$ cat config.mk
export PLATFORM = asap7
export DESIGN_NAME = input_debouncer
export DESIGN_NICKNAME = d
export VERILOG_FILES = /design/src/rtl/input_debouncer.sv
export SDC_FILE = /design/constraint.sdc
export NUM_CORES = 1
export LEC_CHECK = 0
export BUFFER_PORTS_ARGS = -buffer_cell BUFx2_ASAP7_75t_R
export CAP_MARGIN = 15
export CORE_MARGIN = 2
export CORE_UTILIZATION = 29
export CORNER = TC
export DETAILED_ROUTE_END_ITERATION = 6
export GPL_TIMING_DRIVEN = 0
export PLACE_DENSITY_LB_ADDON = 0.12
export SLEW_MARGIN = 20
export SYNTH_ARGS = -nofsm -noshare
export SYNTH_HDL_FRONTEND = slang
export SYNTH_SLANG_ARGS = --single-unit
export TNS_END_PERCENT = 5
$ cat constraint.sdc
# times in ps, capacitances in fF
create_clock -name clk -period 260 [get_ports clk]
set_input_delay 0 -clock clk [delete_from_list [all_inputs] [get_ports clk]]
set_output_delay 0 -clock clk [all_outputs]
set_load 1 [all_outputs]
$ cat src/rtl/input_debouncer.sv
// Two-flop synchronizer + 4-state debounce FSM producing a clean, registered level.
// Optional `DEBOUNCE_EDGE_EN adds registered one-clock rise/fall pulses on y transitions.
module input_debouncer #(
  parameter int CNT_W         = 4,
  parameter int STABLE_CYCLES = 10
) (
  input  logic clk,
  input  logic rst_n,
  input  logic a,
  output logic y,
  output logic busy
`ifdef DEBOUNCE_EDGE_EN
  ,
  output logic rise,
  output logic fall
`endif
);

  if (STABLE_CYCLES < 1 || STABLE_CYCLES > (2**CNT_W) - 1) begin : g_bad_param
    $fatal(1, "input_debouncer: STABLE_CYCLES=%0d outside 1..%0d", STABLE_CYCLES, (2**CNT_W) - 1);
  end

  typedef enum logic [1:0] {LOW, CHK_HIGH, HIGH, CHK_LOW} state_e;

  localparam logic [CNT_W-1:0] LAST   = CNT_W'(STABLE_CYCLES - 1);
  localparam bit               SINGLE = (STABLE_CYCLES == 1);

  state_e           state_q, state_d;
  logic [1:0]       sync_q;
  logic             a_s;
  logic [CNT_W-1:0] cnt_q, cnt_d;
  logic             done;
  logic             y_q, y_d, busy_q, busy_d;

  always_ff @(posedge clk or negedge rst_n) begin
    if (!rst_n) sync_q <= 2'b00;
    else        sync_q <= {sync_q[0], a};
  end

  assign a_s = sync_q[1];

  // Entry loads cnt=1, so a single-cycle qualify exits on the edge right after entry.
  assign done = SINGLE || (cnt_q == LAST);

  always_comb begin
    state_d = state_q;
    cnt_d   = '0;
    unique case (state_q)
      LOW: begin
        if (a_s) begin
          state_d = CHK_HIGH;
          cnt_d   = CNT_W'(1);
        end
      end
      CHK_HIGH: begin
        if (!a_s)     state_d = LOW;
        else if (done) state_d = HIGH;
        else           cnt_d   = cnt_q + 1'b1;
      end
      HIGH: begin
        if (!a_s) begin
          state_d = CHK_LOW;
          cnt_d   = CNT_W'(1);
        end
      end
      CHK_LOW: begin
        if (a_s)       state_d = HIGH;
        else if (done) state_d = LOW;
        else           cnt_d   = cnt_q + 1'b1;
      end
      default: state_d = LOW;
    endcase
  end

  assign y_d    = (state_d == HIGH) || (state_d == CHK_LOW);
  assign busy_d = (state_d == CHK_HIGH) || (state_d == CHK_LOW);

  always_ff @(posedge clk or negedge rst_n) begin
    if (!rst_n) begin
      state_q <= LOW;
      cnt_q   <= '0;
      y_q     <= 1'b0;
      busy_q  <= 1'b0;
    end else begin
      state_q <= state_d;
      cnt_q   <= cnt_d;
      y_q     <= y_d;
      busy_q  <= busy_d;
    end
  end

  assign y    = y_q;
  assign busy = busy_q;

`ifdef DEBOUNCE_EDGE_EN
  logic rise_q, fall_q;

  always_ff @(posedge clk or negedge rst_n) begin
    if (!rst_n) begin
      rise_q <= 1'b0;
      fall_q <= 1'b0;
    end else begin
      rise_q <= y_d & ~y_q;
      fall_q <= ~y_d & y_q;
    end
  end

  assign rise = rise_q;
  assign fall = fall_q;
`endif

endmodule

# After elaboration in Yosys (flattened, before gate mapping)
# Cells that the tools add are included.
# Widths: inputs -> output; s select.
[totals] romBits=0 ram_bits=0 register_bits=10 memories=0 input_bits=3 elab_cells=29 latch_bits=0
[op_classes] multipliers=0 addsub=1 shift=0 div=0 n_mux=13 eq_ne=7 reduce_logical=3 bitwise_logic=0 magnitude_cmp=0
[ops] operator="$pmux 4 s4" count=1
[ops] operator="$mux 2" count=6
[ops] operator="$mux 4" count=3
[ops] operator="$eq 2x2->1 const B" count=4
[ops] operator="$pmux 2 s4" count=1
[ops] operator="$add 4x1->4 const B" count=1
[ops] operator="$eq 2x1->1 const B" count=2
[ops] operator="$eq 4x4->1 const B" count=1
[ops] operator="$logic_not 2->1" count=1
[ops] operator="$logic_or 1x1->1" count=2
[ops] operator="$mux 1" count=2

# Longest topological paths before layout
# Gate-level depths: netlist of the first run.
[depth] word_depth=6 mapped_depth=4 depth_no_buf=4

# Worst setup path after synthesis of the first run
# Ideal clock, no wire load.
[synth_timing] kind="register to register" from="register cnt_q[1]" to="register cnt_q[3]" required_ps=240.5 n_path_buf=0 stages_incl_launch_ff=5 path_slack_ps=75.4 setup_ps=19.5 t_arrival_ps=165.1 synth_period_minus_slack_ps=184.6 path_cell_list="DFFASRHQNx1 -> INVx1 -> OR3x1 -> OA211x2 -> NOR2x2"
[synth_between] elab_chain_len=4
[synth_rtl] item="start, declared" line_no="31" rtl="logic [CNT_W-1:0] cnt_q, cnt_d;"
[synth_rtl] item="start signal, assigned" line_no="86" rtl="cnt_q <= cnt_d;"
[synth_rtl] item="$add 4x1->4 or $eq 4x4->1 (tied branches)" line_no="58, 69, 43"
[synth_rtl] item="$mux 4 (*)" line_no="57, 68"
[synth_rtl] item="$mux 4 (on tied branches)" line_no="67, 56"
[synth_rtl] item="$pmux 4 s4 (*)" line_no="48" rtl="unique case (state_q)"
[synth_rtl] item="net cnt_d[3]" line_no="31"
# Mark *: on every way through the listed nets, which the timed path passes. The rest lies on a longest branch.

# Final worst setup path of the first run
# Ends and elaborated chain as after synthesis.

==> impl_summary.md, run 1 <==
Outcome
The run finished with clean final reports.

Min path
The type of the most critical hold path is in2async.

Route
Once detail routing completed, the nets flagged for antenna violations numbered 0. The count of vias placed by the detailed router is between 300 and 400. The routed via count divided by cell count is between 4 and 5. Dividing the detail-routed wire length by the instance count gives 1.07 microns. The first-pass detailed-route iteration total is 2. The overall routed net length is between 90 and 100 microns. After detailed routing, the number of remaining DRC violations is 0. The detailed router's first-iteration violation count is 3.

STA
The setup TNS after final layout is 0 ps. The clock arrives with ~2.5 ps of skew. The share of the clock period used by the worst path is about three quarters.

Setup violations remaining at the end of the flow were counted as 0. The fmax is around 5.1 GHz. The post-route minimum period is a little under 200 ps. The final worst-path setup slack is ~66 ps. The final-report max-slew violation count is 0. The number of hold violations in the final report is 0. The worst slew slack as a fraction of its limit is a little over four fifths. Setup repair after global routing left no endpoint under its margin. At the pin with the least slew margin, the transition time is 51.3 ps.

Worst setup path
Measured in cells, the most critical reg-to-reg path has a length of 4. Along the worst path, the maximum fanout reaches 6. The critical register-to-register path endpoint is cnt_q[3].

The category of the worst setup path capture point is a flip-flop. The category of the critical setup timing path is reg2reg. The required time at the endpoint of the critical path is 283 ps.

The launching element type of the critical path is a flip-flop. The arrival time at the worst endpoint is around 220 ps. The internal reg-to-reg setup slack is 66 ps. The startpoint identified for the worst register-to-register timing path is cnt_q[1].

Logic synthesis
Summing the sequential cell areas from Yosys gives a little under three fifths of the chip area. The fraction of synthesis flops using an asynchronous set or reset pin is between 90% and 100%. The mean instance size in the synthesized netlist is 0.157 sq um. The number of synthesis warnings is 1.

After technology mapping, the gate count stands at 35. The most used flip-flop cell after synthesis is DFFASRHQNx1_ASAP7_75t_R. The mapped netlist covers approximately 5.5 sq um. The number of synthesized register bits is 8. The number of distinct library cells after synthesis is 17.

Floorplanning
Once the floorplan was initialized, standard cells occupied between 30% and 40% of the core. The number of rows created at floorplan is 15. From left edge to right edge, the die measures approximately 8.4 microns. The core footprint is approximately 17 sq um. The vertical extent of the die is roughly 8.4 microns. The total die area is between 60 and 70 sq um.

The number of I/O pins is 5.

Flow run
The number of violations of the max-capacitance limit is 0.

Power
The worst-case IR drop observed on VDD is 1.79 mV. The analysis attributes to cell leakage a power of 0.00442 uW. In this run the power density over the cells is ~7800 nW/um^2.

Clocking
The clock-pin slew on the worst setup and hold paths is 17 ps. The number of levels in the clock H-tree is 1. Counting along the longest clock path gives a buffer depth of 2. The clock sink total is 8. The root cell of the clock tree is BUFx2_ASAP7_75t_R. Clock tree synthesis inserted a total of 3 buffers.

For the worst-skew pair, the clock arrives at the later sink with an insertion delay of around 38 ps. TritonCTS built the clock tree.

Layout
The most frequent standard cell in the layout excluding fill and tap cells is BUFx2_ASAP7_75t_R. The net count reported at finish is 60. The post-route netlist has 43.6% of its cells at a drive strength greater than 1.

The number of diodes added for antenna fixing is 0. The synthesis-to-finish area growth is 38.6%. Leaving out fill and tap cells, the most frequent cells in the layout are BUFx2_ASAP7_75t_R (13), DFFASRHQNx1_ASAP7_75t_R (8), TIEHIx1_ASAP7_75t_R (8), INVx1_ASAP7_75t_R (5), INVx2_ASAP7_75t_R (3).

Placement
OpenSTA, run right after detailed placement, puts the worst setup slack at ~68 ps. The total half-perimeter wirelength after legalization and detailed placement is ~70 microns. The congestion estimate from routability-driven global placement came to 0.495. Port buffering added 4 buffers.

Global route
The overall overflow remaining after global route is 0. For this run, the total global-route usage over all layers was measured as 1.89%. The first global-routing pass estimated approximately 160 microns of wire. The largest net degree at the start of global routing is 9. The number of global-route vias before repair came to approximately 370.
==> power by group <==
part	total, uW	switching, uW	internal, uW	leakage [uW]
Clock	24.5	12.7	11.8	0.000205
Sequential	27.2	1.37	25.8	0.00128
Combinational	8.25	4.39	3.86	0.00293
Total	59.9	18.4	41.5	0.00442
==> repair_timing <==
| item | 4_1_cts | 5_1_grt |
|---|---|---|
| endpoints found under the hold margin | 9 | 0 |
| gates resized for setup | 0 | 0 |
| setup buffers | 0 | 0 |
| hold buffers | 6 | 0 |
==> sequential cells by signal, indices dropped and copies added, names as in the netlist <==
signal   flops
cnt_q        4
state_q      2
sync_q       2
==> cell type report <==
class	instances	area (sq um)
fill	93	9.64
sequential	8	3.03
multi-input combinational	18	2.04
tap	30	0.875
timing repair buffer	10	0.729
inverter	8	0.394
tie	8	0.350
clock buffer	3	0.219
==> metrics by stage <==
stage               util (%)  cells  hold slack [ps]  total power (uW)  cell area, sq um
global placement        40.4     76            0.423              34.5              6.98
global route            44.2     85             4.50              62.3              7.64
CTS                     44.2     85             4.48              60.0              7.64
detailed placement      40.4     76            0.872              34.5              6.98
floorplan                  -     42            -21.2              32.6              5.82
finish                  44.2     85             3.99              59.9              7.64
==> metal layers <==
metal | share of wire (%) | wire length [microns] | track usage [%]
M2 | 40 | 36 | 3.22
M3 | 47 | 43 | 3.47
M4 | 8.8 | 8 | 1.61
M5 | 3.3 | 3 | 1.08
M6 | 0 | 0 | 0
M7 | 0 | 0 | 0
==> kinds of logic (layout without fill, tap and decap cells) <==
family | Yosys count | in the layout | share of synthesized area [%]
XOR/XNOR | 1 | 1 | 2.91
AO/OA/AOI/OAI | 7 | 7 | 13.2
other | 1 | 8 | 0.794
buffers and inverters | 8 | 21 | 7.14
AND/OR/NAND/NOR | 10 | 10 | 20.9
flip-flops | 8 | 8 | 55.0
==> Yosys cell counts, types with 2 or more instances <==
| library cell | count | share of area [%] |
|---|---|---|
| DFFASRHQNx1_ASAP7_75t_R | 8 | 55 |
| OA21x2_ASAP7_75t_R | 2 | 3.7 |
| OR3x1_ASAP7_75t_R | 2 | 3.2 |
| OA211x2_ASAP7_75t_R | 2 | 4.2 |
| AO21x1_ASAP7_75t_R | 2 | 3.2 |
| INVx2_ASAP7_75t_R | 3 | 3.2 |
| INVx1_ASAP7_75t_R | 5 | 4.0 |
| NOR2x1_ASAP7_75t_R | 2 | 3.2 |
==> how the worst max path moves through the flow <==
stage	from	endpoint	slack, ps	cells past startpoint
finish	cnt_q[1]	cnt_q[3]	66	4
global route	cnt_q[1]	cnt_q[3]	61	4
CTS	cnt_q[1]	cnt_q[3]	66	4
detailed placement	cnt_q[1]	cnt_q[3]	68	4
global placement	cnt_q[1]	cnt_q[3]	70	4
floorplan	cnt_q[1]	cnt_q[3]	75	4
==> worst max-delay path, stage by stage, from the launching register on <==
cell and delay (ps):
DFFASRHQNx1_ASAP7_75t_R 75, INVx1_ASAP7_75t_R 23, OR3x1_ASAP7_75t_R 31, OA211x2_ASAP7_75t_R 40, NOR2x2_ASAP7_75t_R 10
(Power assumes the default switching activity.)
==> inputs of run 2 (changes only) <==
==> constraint.sdc (replaced) <==
# times in ps, capacitances in fF
create_clock -name clk -period 182 [get_ports clk]
set_input_delay 0 -clock clk [delete_from_list [all_inputs] [get_ports clk]]
set_output_delay 0 -clock clk [all_outputs]
set_load 1 [all_outputs]
==> run 2 against run 1 <==
Net effect:
- the flow now finishes with violations (setup timing)
- maximum frequency up 5.2%
- largest power group unchanged
- flip-flop and latch count unchanged
- final cell count up 1.2%
- critical path depth down 1
- die area unchanged
- clock skew down 0.35 ps
- clock power up 41%
- critical endpoint unchanged
==> impl_summary.md, run 2 (synthesis gave the netlist of run 1 again) <==
Clocking
The quantity of gates resized following cts is 0 (unchanged). The clock-pin slew on the worst setup and hold paths came to 16 ps (about the same). The number of levels in the clock H-tree was 1 (unchanged).

The total clock buffers created by CTS is 3 (unchanged). The clock sink total was 8 (unchanged). The TritonCTS clock tree is done.

The insertion delay of the later-clocked pin in the worst-skew pair is 38 ps (about the same). The maximum clock insertion buffer count was 2 (unchanged). The tree is rooted in a BUFx2_ASAP7_75t_R.

Layout
The multi-input gate area in the final layout is 2.04 sq um (unchanged). In the layout the commonest cells are BUFx2_ASAP7_75t_R (13), DFFASRHQNx1_ASAP7_75t_R (8), TIEHIx1_ASAP7_75t_R (8), INVx1_ASAP7_75t_R (5), INVx2_ASAP7_75t_R (3). Relative to the synthesized area, the layout overhead comes to 40.2%.

The number of inserted filler cells in the final layout is 103 (+11%). The net count reported at finish is 61 (+1.7%). The largest registers in the layout are cnt_q x4, state_q x2, sync_q x2. The library cell used most frequently in the layout, excluding fill and tap cells, is BUFx2_ASAP7_75t_R. The flip-flop count of the largest register, all copies and words added is 4 (unchanged). The largest register by flop count is cnt_q. The combined flip-flop and latch cell area is 3.03 sq um (unchanged).

The final core utilization is 44.7% (+0.51 points). The fraction of layout instances using a drive strength above 1 is 44.6% (+1.0 points). The number of diodes added for antenna fixing is 0 (unchanged).

STA
The worst slew slack as a fraction of its limit came to 84.6% (+0.60 points). The fmax is 5.42 GHz (+5.2%). The final-report max-slew violation count is 0 (unchanged).

The worst hold margin was 4.61 ps (+0.613 ps). The worst setup skew after layout is 2.15 ps (-0.351 ps). The post-route minimum period is 185 ps (-9.56 ps). The final setup violation count is 1 (+1).

The share of the clock period used by the worst path is 101% (+27 points). Setup repair after global routing could not meet its margin everywhere. The setup TNS after final layout is -2.63 ps (-2.63 ps). The number of hold violations in the final report is 0 (unchanged). The transition at the pin with the smallest max-transition slack is 49.3 ps (-1.92 ps). The final worst-path setup slack is -2.63 ps (-68.4 ps).

Route
The detailed router's first-iteration violation count is 5 (+2). The per-cell routed wire length is 1.07 microns (about the same). The overall routed net length is 92 microns (+1.1%). The routed via count divided by cell count is 4.40 (-0.11%). The first-pass detailed-route iteration total is 2 (unchanged).

The post-route DRC violation count is 0 (unchanged). The remaining antenna violation count after routing is 0 (unchanged). The count of vias placed by the detailed router is 378 (+1.1%).

Power
The leakage dissipation is 0.00459 uW (+3.9%). The power per unit of standard cell area came to 11100 nW/um^2 (+41%). The worst IR drop on VDD is 2.54 mV (+42%). The total power is 85.5 uW (+43%).

Worst setup path
The highest-delay cell along the critical path is DFFASRHQNx1_ASAP7_75t_R. The longest individual stage delay on the worst path is 75 ps (about the same). The beginning of the worst register-to-register path is cnt_q[2]. STA classifies the critical path endpoint as a flip-flop. The critical register-to-register path endpoint is cnt_q[3].

The launching element type of the critical path is a flip-flop. The required time at the endpoint of the critical path is 204 ps (-79 ps). Walking the worst path, the cells encountered are OR4x1, OA211x2, NOR2x2. The depth of the most critical reg-to-reg path came to 3 (-1). The arrival time at the worst endpoint was 207 ps (-10 ps).

The source of the critical timing path is cnt_q[2]. By startpoint and endpoint, the worst setup path is classified as reg2reg. The internal reg-to-reg setup slack came to -3 ps (-68 ps). The largest fanout on the critical path is 5 (-1).

Placement
The pre-CTS setup slack was -9.93 ps (-77.6 ps). The final weighted congestion in routability-driven placement came to 0.496 (+0.20%). The total half-perimeter wirelength after legalization and detailed placement is 70.1 microns (unchanged). The total of buffers placed on input and output ports is 4 (unchanged).

Floorplanning
The vertical extent of the die is 8.36 microns (unchanged). The number of rows created at floorplan came to 15 (unchanged). The starting density of the core is 31.9% (unchanged). The number of I/O pins is 5 (unchanged).

The total die area is 69.9 sq um (unchanged). The core footprint is 17.3 sq um (unchanged). The horizontal extent of the die was 8.36 microns (unchanged).

Min path
The worst hold path belongs to the class in2async.

Global route
The largest net degree at the start of global routing came to 9 (unchanged). The number of global-route vias before repair is 380 (+3.3%). The global-route wire length before repair is 162 microns (+4.5%). The global-route usage over all layers is 1.92% (+0.031 points). The overall overflow remaining after global route is 0 (unchanged).

Outcome
The final reports fail on setup timing. The flow ran to the end, but the final reports show violations.

Flow run
The number of violations of the max-capacitance limit is 0 (unchanged).
-- run 2: cell count changes in the layout (fill, tap and decap cells not counted), sizes merged --
cell  before  now
BUF       13   14
-- run 2: per-layer routing --
layer | up-vias | routed length [microns] | track usage [%]
M1 | 147 | - | -
M2 | 207 | 34 | 3.59
M3 | 18 | 45 | 3.42
M4 | 6 | 9 | 1.61
M5 | 0 | 1 | 0.904
M6 | 0 | 0 | 0
M7 | - | 0 | 0
-- run 2: area by class of cell --
type,count,share of cell area (%)
well taps,30,11.3
clock buffers,3,2.83
repair buffers,11,10.6
multi-input cells,18,26.4
inverters,8,5.09
flip-flops and latches,8,39.2
tie cells,8,4.53
-- run 2: critical path, delay by kind of cell (launching register included) --
| family | cells | cell delay (ps) |
|---|---|---|
| flip-flops | 1 | 75 |
| AND/OR/NAND/NOR | 2 | 53 |
| AO/OA/AOI/OAI | 1 | 40 |
-- run 2: worst max-delay path by stage --
stage               end  slack, ps  depth (start not counted)
2_1_floorplan  cnt_q[3]         -3                          4
3_3_place_gp   cnt_q[3]         -8                          4
3_5_place_dp   cnt_q[3]        -10                          4
4_1_cts        cnt_q[3]         -3                          3
5_1_grt        cnt_q[3]         -7                          4
6_report       cnt_q[3]         -3                          3
-- run 2: stage by stage --
stage,instances,area [sq um]
after floorplan,42,5.82
after CTS,86,7.73
after global routing,86,7.73
after global placement,76,6.98
after detailed placement,76,6.98
final,86,7.73
-- run 2: repair_timing --
item / 4_1_cts / 5_1_grt
pin swaps: 2 / 0
hold endpoints to repair: 9 / 0
setup buffers: 1 / 0
setup endpoints to repair: 1 / 3
gates cloned: 0 / 0
hold buffers: 6 / 0
-- run 2: where the power goes --
part | leakage [uW] | switching (uW) | internal [uW]
combinational | 0.00310 | 6.59 | 5.85
clock | 0.000205 | 17.6 | 16.9
sequential | 0.00128 | 1.76 | 36.9
total | 0.00459 | 26.0 | 59.6
==> inputs of run 3 (changes only) <==
--- a/config.mk
+++ b/config.mk
@@ -12,7 +12,7 @@
 export CORNER = TC
 export DETAILED_ROUTE_END_ITERATION = 6
 export GPL_TIMING_DRIVEN = 0
-export PLACE_DENSITY_LB_ADDON = 0.12
+export PLACE_DENSITY = 0.54
 export SLEW_MARGIN = 20
 export SYNTH_ARGS = -nofsm -noshare
 export SYNTH_HDL_FRONTEND = slang
==> constraint.sdc (replaced) <==
# times in ps, capacitances in fF
create_clock -name clk -period 220 [get_ports clk]
set_input_delay 0 -clock clk [delete_from_list [all_inputs] [get_ports clk]]
set_output_delay 0 -clock clk [all_outputs]
set_load 1 [all_outputs]
==> run 3 against run 2 <==
Net effect:
- die area unchanged
- clock skew down 0.40 ps
- highest routed layer unchanged
- sequential power is 17% lower
- maximum frequency decreased by 4.3%
- power decreased by 18%
- critical endpoint unchanged
- final area is 1.1% lower
- worst setup slack better by 30 ps
- combinational power decreased by 22%
- first-iteration DRC count increased to 3.0 times the previous value
- wire length shrank 15%
- the run now ends clean
- sequential share of layout area grew 0.45 points
==> impl_summary.md, run 3 (synthesis gave the netlist of run 1 again) <==
Route
The per-cell routed wire length was 0.918 microns (-14%). The count of vias placed by the detailed router was 350 (-7.4%). The routed via count divided by cell count is 4.12 (-6.3%). The detailed router's first-iteration violation count was 15 (+10). The post-route DRC violation count is 0 (unchanged). The first-pass detailed-route iteration total is 2 (unchanged). The overall routed net length is 78 microns (-15%). The remaining antenna violation count after routing is 0 (unchanged).

Layout
The flip-flop count of the largest register, all copies and words added was 4 (unchanged). The number of diodes added for antenna fixing is 0 (unchanged). The number of inserted filler cells in the final layout is 96 (-6.8%). The fraction of layout instances using a drive strength above 1 came to 43.6% (-1.0 points).

Compared with the post-synthesis result, the final layout area differs by 38.6%. In the layout the commonest cells are BUFx2_ASAP7_75t_R (13), DFFASRHQNx1_ASAP7_75t_R (8), TIEHIx1_ASAP7_75t_R (8), INVx1_ASAP7_75t_R (5), INVx2_ASAP7_75t_R (3). The combined flip-flop and latch cell area is 3.03 sq um (unchanged).

Counting flops per register, the top entry is cnt_q. The net count reported at finish is 60 (-1.6%). The most frequent standard cell in the layout excluding fill and tap cells is BUFx2_ASAP7_75t_R. The largest registers in the layout are cnt_q x4, state_q x2, sync_q x2. The final standard cell count with taps included and fillers excluded is 85 (-1.2%). The multi-input gate area in the final layout was 2.04 sq um (unchanged).

STA
The setup TNS after final layout is 0 ps (+2.63 ps). The fmax is 5.18 GHz (-4.3%). The final setup violation count is 0 (-1). The number of hold violations in the final report is 0 (unchanged). The final worst-path setup slack was 27.1 ps (+29.8 ps). The worst slew slack as a fraction of its limit came to 83.9% (-0.66 points).

The transition at the pin with the smallest max-transition slack is 51.4 ps (+2.10 ps). The share of the clock period used by the worst path was 87.7% (-14 points). The worst setup skew after layout is 1.76 ps (-0.397 ps).

The final-report max-slew violation count came to 0 (unchanged). Setup repair after global routing left no endpoint under its margin. The post-route minimum period came to 193 ps (+8.24 ps).

Worst setup path
The category of the worst setup path capture point is a flip-flop. Walking the worst path, the cells encountered are INVx1, OR3x1, OA211x2, NOR2x2. The depth of the most critical reg-to-reg path is 4 (+1). The kind of cell adding the most delay to the critical path is flip-flops. The worst register-to-register path begins at cnt_q[1]. The source of the critical timing path is cnt_q[1]. The arrival time at the worst endpoint came to 214 ps (+8 ps). The critical register-to-register path endpoint is cnt_q[3]. The worst path buffer plus inverter count is 1 (+1). STA classifies the critical path startpoint as a flip-flop. The highest-delay cell along the critical path is DFFASRHQNx1_ASAP7_75t_R.

The internal reg-to-reg setup slack is 27 ps (+30 ps). The required time at the endpoint of the critical path came to 241 ps (+37 ps). The longest individual stage delay on the worst path was 75 ps (about the same). The category of the critical setup timing path is reg2reg.

The largest fanout on the critical path is 6 (+1).

Placement
The placed cell count is 76 (unchanged). The total of buffers placed on input and output ports came to 4 (unchanged). The pre-CTS setup slack is 28.4 ps (+38.4 ps). The final weighted congestion in routability-driven placement is 0.470 (-5.2%). The total half-perimeter wirelength after legalization and detailed placement is 62.5 microns (-11%).

Global route
The largest net degree at the start of global routing is 9 (unchanged). The global-route wire length before repair was 128 microns (-21%). The number of global-route vias before repair is 320 (-16%). The overall overflow remaining after global route is 0 (unchanged). The global-route usage over all layers is 1.59% (-0.33 points).

Clocking
The TritonCTS clock tree is done. The number of levels in the clock H-tree is 1 (unchanged). The maximum clock insertion buffer count is 2 (unchanged). The clock sink total came to 8 (unchanged).

The insertion delay of the later-clocked pin in the worst-skew pair is 37 ps (about the same). The root buffer cell chosen for the clock tree is BUFx2_ASAP7_75t_R. The clock-pin slew on the worst setup and hold paths is 15 ps (about the same). The total clock buffers created by CTS is 3 (unchanged).

Outcome
The flow ran to the end, and the final reports show no timing, DRC or antenna violations.

Floorplanning
The core footprint is 17.3 sq um (unchanged). The starting density of the core was 31.9% (unchanged). The number of rows created at floorplan is 15 (unchanged). The horizontal extent of the die is 8.36 microns (unchanged).

The total die area came to 69.9 sq um (unchanged). The number of I/O pins is 5 (unchanged). The vertical extent of the die is 8.36 microns (unchanged).

Power
The power per unit of standard cell area is 9130 nW/um^2 (-18%). The leakage dissipation is 0.00442 uW (-3.7%). The worst IR drop on VDD is 2.54 mV (-0.11%).

Flow run
The number of violations of the max-capacitance limit was 0 (unchanged).

Min path
The min-delay analysis places its worst path in the category in2async.
-- run 3: worst register-to-register path, stage by stage, from the launching register on --
cell,delay (ps)
DFFASRHQNx1_ASAP7_75t_R,75
INVx1_ASAP7_75t_R,22
OR3x1_ASAP7_75t_R,31
OA211x2_ASAP7_75t_R,39
NOR2x2_ASAP7_75t_R,10
-- run 3: layout make-up --
type	instances	share of cell area, %
Sequential cell	8	39.7
Multi-Input combinational cell	18	26.7
Tap cell	30	11.5
Timing Repair Buffer	10	9.54
Inverter	8	5.15
Tie cell	8	4.58
Clock buffer	3	2.86
-- run 3: metrics by stage --
stage	total power, uW	utilization (%)	hold WS [ps]	instance area, sq um
after CTS	70.5	44.2	4.40	7.64
after floorplan	38.5	-	-21.2	5.82
after global placement	40.8	40.4	0.781	6.98
after global routing	72.6	44.2	3.50	7.64
after detailed placement	40.7	40.4	0.752	6.98
final	69.7	44.2	4.62	7.64
-- run 3: timing repair --
action                                 CTS  global route
setup buffers                            0             0
gates resized for setup                  0             0
endpoints found under the hold margin    9             0
hold buffers                             6             0
-- run 3: worst max-delay path by stage --
| stage | to | slack (ps) | cells after the start |
|---|---|---|---|
| after global routing | cnt_q[3] | 22 | 4 |
| after detailed placement | cnt_q[3] | 28 | 4 |
| after floorplan | cnt_q[3] | 35 | 4 |
| final | cnt_q[3] | 27 | 4 |
| after CTS | cnt_q[3] | 27 | 4 |
| after global placement | cnt_q[3] | 28 | 4 |
-- run 3: power breakdown --
part | leakage (uW) | switching, uW | total, uW | internal, uW
Sequential | 0.00128 | 1.56 | 32.1 | 30.5
Combinational | 0.00293 | 5.14 | 9.70 | 4.56
Clock | 0.000205 | 14.0 | 28.0 | 13.9
-- run 3: layer usage --
| layer | GRT usage, % | up-vias | wire length, microns |
|---|---|---|---|
| M2 | 2.71 | 186 | 32 |
| M4 | 1.31 | 7 | 7 |
| M6 | 0 | 0 | 0 |
| M7 | 0 | - | 0 |
| M5 | 1.27 | 0 | 3 |
| M1 | - | 145 | - |
| M3 | 2.70 | 12 | 34 |
